File: config.mk
export PLATFORM = ihp-sg13g2
export DESIGN_NAME = mips_mc
export DESIGN_NICKNAME = d
export VERILOG_FILES = /design/src/rtl/mips_mc.sv
export SDC_FILE = /design/constraint.sdc
export NUM_CORES = 2
export LEC_CHECK = 0
export CAP_MARGIN = 30
export CORE_MARGIN = 20
export CORE_UTILIZATION = 60
export CTS_CLUSTER_DIAMETER = 80
export CTS_CLUSTER_SIZE = 5
export DETAILED_ROUTE_END_ITERATION = 8
export DONT_BUFFER_PORTS = 1
export GPL_TIMING_DRIVEN = 0
export HOLD_SLACK_MARGIN = 0.15
export PLACE_DENSITY = 0.79
export SYNTH_ARGS = -nofsm -noshare
export SYNTH_HDL_FRONTEND = slang
export SYNTH_SLANG_ARGS = --single-unit
File: constraint.sdc
create_clock -name clk -period 6.9 [get_ports clk]
set_input_delay 0.69 -clock clk [delete_from_list [all_inputs] [get_ports clk]]
set_output_delay 0.69 -clock clk [all_outputs]
set_load 0.02 [all_outputs]
File: src/rtl/mips_mc.sv
// Multi-cycle MIPS-I subset core. A single memory port is shared by instruction
// fetch and data access, sequenced by a six-state FSM over a 32x32 register file.
module mips_mc #(
  parameter logic [31:0] RESET_PC = 32'h0000_3000,
  parameter int unsigned ADDR_W   = 32
) (
  input  logic              clk,
  input  logic              rst,
  output logic              mem_req,
  output logic              mem_we,
  output logic [ADDR_W-1:0] mem_addr,
  output logic [31:0]       mem_wdata,
  input  logic [31:0]       mem_rdata,
  input  logic              mem_ack,
  output logic [31:0]       pc_o,
  output logic              retire,
  output logic              halt
);

  localparam int unsigned XLEN = 32;
  localparam int unsigned NREG = 32;
  localparam int unsigned RW   = 5;

  localparam logic [5:0] OP_RTYPE = 6'h00;
  localparam logic [5:0] OP_J     = 6'h02;
  localparam logic [5:0] OP_JAL   = 6'h03;
  localparam logic [5:0] OP_BEQ   = 6'h04;
  localparam logic [5:0] OP_ADDI  = 6'h08;
  localparam logic [5:0] OP_ORI   = 6'h0D;
  localparam logic [5:0] OP_LUI   = 6'h0F;
  localparam logic [5:0] OP_LW    = 6'h23;
  localparam logic [5:0] OP_SW    = 6'h2B;
  localparam logic [5:0] FN_JR    = 6'h08;
  localparam logic [5:0] FN_ADDU  = 6'h21;
  localparam logic [5:0] FN_SUBU  = 6'h23;
  localparam logic [5:0] FN_SLT   = 6'h2A;

  typedef enum logic [2:0] {FETCH, DECODE, EXEC, MEM, WB, HALT} state_t;

  state_t          state;
  logic [XLEN-1:0] pc, ir, a, b, mdr, alu_out;
  logic            ovf_skip;
  logic [XLEN-1:0] rf [NREG];

  // Instruction fields
  logic [5:0]      op, funct;
  logic [RW-1:0]   rs, rt, rd;
  logic [15:0]     imm;
  logic [25:0]     target;
  logic            unused_shamt;

  assign op           = ir[31:26];
  assign rs           = ir[25:21];
  assign rt           = ir[20:16];
  assign rd           = ir[15:11];
  assign funct        = ir[5:0];
  assign imm          = ir[15:0];
  assign target       = ir[25:0];
  assign unused_shamt = ^ir[10:6];

  logic [XLEN-1:0] simm, zimm, pc4, br_target, j_target, add_imm, npc, alu_c;
  logic            is_jr, ends_in_exec, is_mem, legal, addi_ovf;

  assign simm      = {{16{imm[15]}}, imm};
  assign zimm      = {16'h0000, imm};
  assign pc4       = pc + 32'd4;
  assign br_target = pc4 + {simm[29:0], 2'b00};
  assign j_target  = {pc4[31:28], target, 2'b00};
  assign add_imm   = a + simm;
  assign addi_ovf  = (a[31] == simm[31]) && (add_imm[31] != a[31]);

  assign is_jr        = (op == OP_RTYPE) && (funct == FN_JR);
  assign ends_in_exec = (op == OP_BEQ) || (op == OP_J) || is_jr;
  assign is_mem       = (op == OP_LW) || (op == OP_SW);

  // Opcode/funct legality, evaluated in DECODE
  always_comb begin
    legal = 1'b0;
    case (op)
      OP_RTYPE: legal = (funct == FN_ADDU) || (funct == FN_SUBU) ||
                        (funct == FN_SLT)  || (funct == FN_JR);
      OP_J, OP_JAL, OP_BEQ, OP_ADDI, OP_ORI, OP_LUI, OP_LW, OP_SW: legal = 1'b1;
      default:  legal = 1'b0;
    endcase
  end

  // Next sequential/branch/jump PC; only meaningful once A/B are loaded
  always_comb begin
    npc = pc4;
    if ((op == OP_BEQ) && (a == b))       npc = br_target;
    else if ((op == OP_J) || (op == OP_JAL)) npc = j_target;
    else if (is_jr)                       npc = a;
  end

  always_comb begin
    alu_c = add_imm;
    case (op)
      OP_RTYPE: begin
        case (funct)
          FN_SUBU: alu_c = a - b;
          FN_SLT:  alu_c = XLEN'({31'h0, ($signed(a) < $signed(b))});
          default: alu_c = a + b;
        endcase
      end
      OP_ORI:  alu_c = a | zimm;
      OP_LUI:  alu_c = {imm, 16'h0000};
      default: alu_c = add_imm;
    endcase
  end

  logic [RW-1:0]   wb_dst;
  logic [XLEN-1:0] wb_data;
  logic            wb_en;

  assign wb_dst  = (op == OP_JAL) ? RW'(31) : ((op == OP_RTYPE) ? rd : rt);
  assign wb_data = (op == OP_LW) ? mdr : ((op == OP_JAL) ? pc4 : alu_out);
  assign wb_en   = (state == WB) && !ovf_skip && (wb_dst != RW'(0));

  // Completion strobe: must coincide with the cycle the FSM heads back to FETCH
  assign retire = (state == WB) ||
                  ((state == EXEC) && ends_in_exec) ||
                  ((state == MEM) && mem_ack && mem_we);

  assign pc_o = pc;

  function automatic logic [ADDR_W-1:0] word_addr(input logic [XLEN-1:0] x);
    return ADDR_W'({x[XLEN-1:2], 2'b00});
  endfunction

  // Control FSM; bus outputs are loaded with the values of the state being entered
  always_ff @(posedge clk or negedge rst) begin
    if (!rst) begin
      state     <= FETCH;
      pc        <= RESET_PC;
      ir        <= '0;
      a         <= '0;
      b         <= '0;
      mdr       <= '0;
      alu_out   <= '0;
      ovf_skip  <= 1'b0;
      mem_req   <= 1'b0;
      mem_we    <= 1'b0;
      mem_addr  <= word_addr(RESET_PC);
      mem_wdata <= '0;
      halt      <= 1'b0;
    end else begin
      case (state)
        FETCH: begin
          if (mem_req && mem_ack) begin
            ir      <= mem_rdata;
            mem_req <= 1'b0;
            state   <= DECODE;
          end else begin
            mem_req  <= 1'b1;
            mem_we   <= 1'b0;
            mem_addr <= word_addr(pc);
          end
        end
        DECODE: begin
          a <= rf[rs];
          b <= rf[rt];
          if (legal) begin
            state <= EXEC;
          end else begin
            state <= HALT;
            halt  <= 1'b1;
          end
        end
        EXEC: begin
          alu_out  <= alu_c;
          ovf_skip <= (op == OP_ADDI) && addi_ovf;
          if (is_mem) begin
            state     <= MEM;
            mem_req   <= 1'b1;
            mem_we    <= (op == OP_SW);
            mem_addr  <= word_addr(add_imm);
            mem_wdata <= b;
          end else if (ends_in_exec) begin
            pc       <= npc;
            state    <= FETCH;
            mem_req  <= 1'b1;
            mem_we   <= 1'b0;
            mem_addr <= word_addr(npc);
          end else begin
            state <= WB;
          end
        end
        MEM: begin
          if (mem_ack) begin
            if (mem_we) begin
              pc       <= npc;
              state    <= FETCH;
              mem_we   <= 1'b0;
              mem_addr <= word_addr(npc);
            end else begin
              mdr     <= mem_rdata;
              mem_req <= 1'b0;
              state   <= WB;
            end
          end
        end
        WB: begin
          pc       <= npc;
          state    <= FETCH;
          mem_req  <= 1'b1;
          mem_we   <= 1'b0;
          mem_addr <= word_addr(npc);
        end
        HALT: begin
          halt    <= 1'b1;
          mem_req <= 1'b0;
        end
        default: begin
          state <= HALT;
          halt  <= 1'b1;
        end
      endcase
    end
  end

  // Register file; $0 is never written so it always reads zero
  always_ff @(posedge clk or negedge rst) begin
    if (!rst) begin
      for (int unsigned i = 0; i < NREG; i++) rf[RW'(i)] <= '0;
    end else if (wb_en) begin
      rf[wb_dst] <= wb_data;
    end
  end

endmodule

==> impl_summary.log <==
INFO  metric synthDominantAreaCellType = sg13g2_dfrbpq_1
INFO  metric clockPowerShare = 0.504
INFO  metric yosysWarningCount = 1
INFO  metric finalSetupViolations = 0
INFO  metric first_global_vias = between 60000 and 70000
INFO  metric maximum_number_of_pins_on_one_net_before_global_route_repair = around 570
INFO  metric cp.required = just over 7 ns
INFO  metric detail_route.drc_violations = 0
INFO  metric rsz0062_at_grt = false
INFO  metric synth_top_area_share = 0.458
INFO  metric p_int = ~17000 uW
INFO  metric power_density = 129 nW/um^2
INFO  metric flow.area_growth_from_synthesis = 16.4%
INFO  metric synthCells = 7549
INFO  metric critPathLaunch = ir[22]
INFO  metric clock-root-buffer = sg13g2_buf_16
INFO  metric synth.area.top_cells = sg13g2_dfrbpq_1 46%, sg13g2_mux4_1 15%, sg13g2_o21ai_1 9.4%
INFO  metric vias_per_cell = 8.79
INFO  metric initial_antenna_violation_count = 1
INFO  metric ff2ff_path_depth = 10
INFO  metric setup_tns = 0 ns
INFO  metric cts_buffer_depth = 4
INFO  metric drt_pre_antenna_iters = 6
INFO  metric ys_dominant_reg_cell = sg13g2_dfrbpq_1
INFO  metric worst_setup_path_end_kind = flop
INFO  metric finalCritPeriodShare = 0.610
INFO  metric routed_wl = ~500 mm
INFO  metric die-area = 263000 um^2
INFO  metric setup.reg_to_reg.worst_slack = 2.69 ns
INFO  metric core = about 220000 um^2
INFO  metric clkLatencyLatePin = 0.47 ns
INFO  metric worstHoldStart = alu_out[13]
INFO  metric result_of_the_run = complete, but fails checks
INFO  metric final_total_pwr = 20000 uW
INFO  metric critical_path.max_fanout = 8
INFO  metric initial_utilization = 0.605
INFO  metric r2r_start = ir[22]
INFO  metric sum_of_net_half_perimeters_after_detailed_placement = 374 mm
INFO  metric worst_skew = 0.0503 ns
INFO  metric maximum_operating_frequency = 238 MHz
INFO  metric comb_power_share = 0.007
INFO  metric timing_worst_slew_pin_value = just over 0.8 ns
INFO  metric cp_data_arrival_time = roughly 4.5 ns
INFO  metric drv_cap = 0
INFO  metric timing.setup.critical_path_class = reg -> reg
INFO  metric cts-htree-levels = 6
INFO  metric critical-path-max-stage-delay = around 0.62 ns
INFO  metric power_leakage = 5.34 uW
INFO  metric finalNetCount = about 9000
INFO  metric timing.critical_path.to = a[6]
INFO  metric clkTransAtPathRegs = approximately 0.02 ns
INFO  metric detailedPlace.worstSlack = 2.86 ns
INFO  metric setup_ws = 2.69 ns
INFO  metric dieHeight = about 510 um
INFO  metric io_pins = 135
INFO  metric netlist_area = ~130000 um^2
INFO  metric layout_common_cells = 1605 x sg13g2_buf_1, 1380 x sg13g2_o21ai_1, 1332 x sg13g2_nand2_1
INFO  metric worst_path_most_repeated_cell = sg13g2_buf_1
INFO  metric cts_tree = done
INFO  metric number_of_drc_violations_after_detailed_routing_iteration_0 = around 12000
INFO  metric switchingPower = 3080 uW
INFO  metric reg2reg_to = a[6]
INFO  metric finalWeightedCongestion = 0.611
INFO  metric worstHoldPathType = reg -> reg
INFO  metric cts.repair.resized = 0
INFO  metric min_period = 4.21 ns
INFO  metric fraction_of_layout_cells_with_a_size_suffix_above_1 = 0.0732
INFO  metric clock_sinks = 1253
INFO  metric synth-seq-area-share = 0.458
INFO  metric crit_path_top_delay_cell = sg13g2_buf_1
INFO  metric power.share.switching = 0.154
INFO  metric multiInputGateArea = 63700 um^2
INFO  metric cts_post_setup_buffers_inserted = 0
INFO  metric well_tap_count = 0
INFO  metric placement_rows = 124
INFO  metric postLayoutCoreUtil = 0.705
INFO  metric timing.critical_path.from_type = flop
INFO  metric crit_path_cell_trace = buf_1, buf_1, buf_1, buf_1, buf_1, buf_1, buf_1, mux4_1, o21ai_1, o21ai_1
INFO  metric numPortBuffers = 0
INFO  metric cts_hold_repair.buffers = 0
INFO  metric fanout_violations = 1
INFO  metric synth_seq_cells = 1253
INFO  metric synth_cell_types = 37
INFO  metric syn_avg_cell_area = 17.7 um^2
INFO  metric detail-route-antenna-nets = 0
INFO  metric seq_area = 61400 um^2
INFO  metric grtUsageTotal = 0.227
INFO  metric mostFrequentLayoutCell = sg13g2_buf_1
INFO  metric grt_first_pass_wirelength = between 600 and 700 mm
INFO  metric cts_inserted_buffers = 335
INFO  metric power.ir.vdd_worst = 5.99 mV
INFO  metric vias = 77300
INFO  metric fillerInstances = 9032
INFO  metric maxSlewHeadroom = 0.673
INFO  metric die_width = 512 um
INFO  metric overflow = 0
INFO  metric report.final.hold_viol_count = 0
INFO  metric report.final.slew_viol_count = 0
INFO  metric violations = max-fanout violations
INFO  metric share_seq_of_total_power = 0.490
INFO  metric wire_per_inst = 56.3 um
-- cells in the mapped netlist, types with 3 or more instances --
| library cell | n |
|---|---|
| sg13g2_o21ai_1 | 1380 |
| sg13g2_nand2_1 | 1332 |
| sg13g2_dfrbpq_1 | 1253 |
| sg13g2_buf_1 | 717 |
| sg13g2_mux4_1 | 544 |
| sg13g2_nor2_1 | 301 |
| sg13g2_a21oi_1 | 271 |
| sg13g2_buf_2 | 259 |
| sg13g2_mux2_1 | 201 |
| sg13g2_inv_1 | 161 |
| sg13g2_a221oi_1 | 136 |
| sg13g2_a22oi_1 | 120 |
| sg13g2_xnor2_1 | 116 |
| sg13g2_nand2b_1 | 110 |
| sg13g2_nand3_1 | 90 |
| sg13g2_nor3_1 | 89 |
| sg13g2_or2_1 | 74 |
| sg13g2_nor2b_1 | 72 |
| sg13g2_and2_1 | 52 |
| sg13g2_a21o_1 | 51 |
| sg13g2_nand4_1 | 48 |
| sg13g2_xor2_1 | 37 |
| sg13g2_nor4_1 | 34 |
| sg13g2_buf_4 | 17 |
| sg13g2_nand3b_1 | 16 |
| sg13g2_and3_1 | 14 |
| sg13g2_or3_1 | 13 |
| sg13g2_and4_1 | 9 |
| sg13g2_or4_1 | 9 |
| sg13g2_and3_2 | 5 |
| sg13g2_buf_8 | 5 |
| sg13g2_nor4_2 | 4 |
| sg13g2_a21oi_2 | 3 |
| sg13g2_inv_2 | 3 |
-- layout make-up --
class | count | share of cell area
buffer | 998 | 0.0508
clock inverter | 6 | 0.000233
multi-input combinational | 5133 | 0.409
tie | 2 | 0.0000932
inverter | 164 | 0.00576
sequential | 1253 | 0.394
clock buffer | 340 | 0.0986
timing repair buffer | 891 | 0.0418
antenna | 1 | 0.0000349
-- state kept, by name, indices dropped and copies added (netlist names), 3 cells and up --
| name | flops |
|---|---|
| ir | 32 |
| b | 32 |
| state | 3 |
| rf | 992 |
| mdr | 32 |
| alu_out | 32 |
| mem_wdata | 32 |
| mem_addr | 30 |
| a | 32 |
| pc_o | 32 |
-- worst max-delay path: cells and delay by family, from the launching register on --
family | cells | cell delay, ns
flip-flops | 1 | 0.26
multiplexers | 1 | 0.32
buffers and inverters | 7 | 3.04
AO/OA/AOI/OAI | 2 | 0.49
-- logic make-up (layout without fill, tap and decap cells) --
| kind of cell | Yosys count | in the layout | share of synthesized area |
|---|---|---|---|
| buffers and inverters | 1162 | 2399 | 0.0658 |
| AND/OR/NAND/NOR | 2274 | 2274 | 0.136 |
| flip-flops | 1253 | 1253 | 0.458 |
| multiplexers | 745 | 745 | 0.182 |
| AO/OA/AOI/OAI | 1961 | 1961 | 0.141 |
| other | 1 | 3 | 0.0000542 |
| XOR/XNOR | 153 | 153 | 0.0166 |
-- worst min-delay path by stage --
stage,depth (start not counted),end
CTS,2,ir[8]
global route,2,ir[8]
finish,2,alu_out[13]
floorplan,2,mem_addr[13]
detailed placement,2,alu_out[13]
global placement,2,alu_out[13]
-- layer usage --
metal   vias to the layer above  global-route usage  wire, um
Metal5                        -              0.0114     14600
Metal4                     1101              0.0984    108000
Metal3                     9109               0.331    195000
Metal2                    36200               0.492    177000
Metal1                    30800                   -         -
-- power groups by stage --
stage	registers [uW]	logic, uW	clock network, uW
5_1_grt	9810	144	10200
3_3_place_gp	10000	1.99	0
4_1_cts	9850	93.7	9920
3_5_place_dp	9920	93.4	0
6_report	9810	139	10100
2_1_floorplan	9890	1.89	0
-- through the flow --
stage / instances / hold slack (ns) / instance area (um^2)
finish: 8788 / 0.290 / 156000
global route: 8787 / 0.280 / 156000
CTS: 8569 / 0.256 / 154000
detailed placement: 8223 / 0.276 / 139000
global placement: 7550 / 0.275 / 134000
floorplan: 7550 / 0.262 / 134000
(Power assumes the default switching activity.)
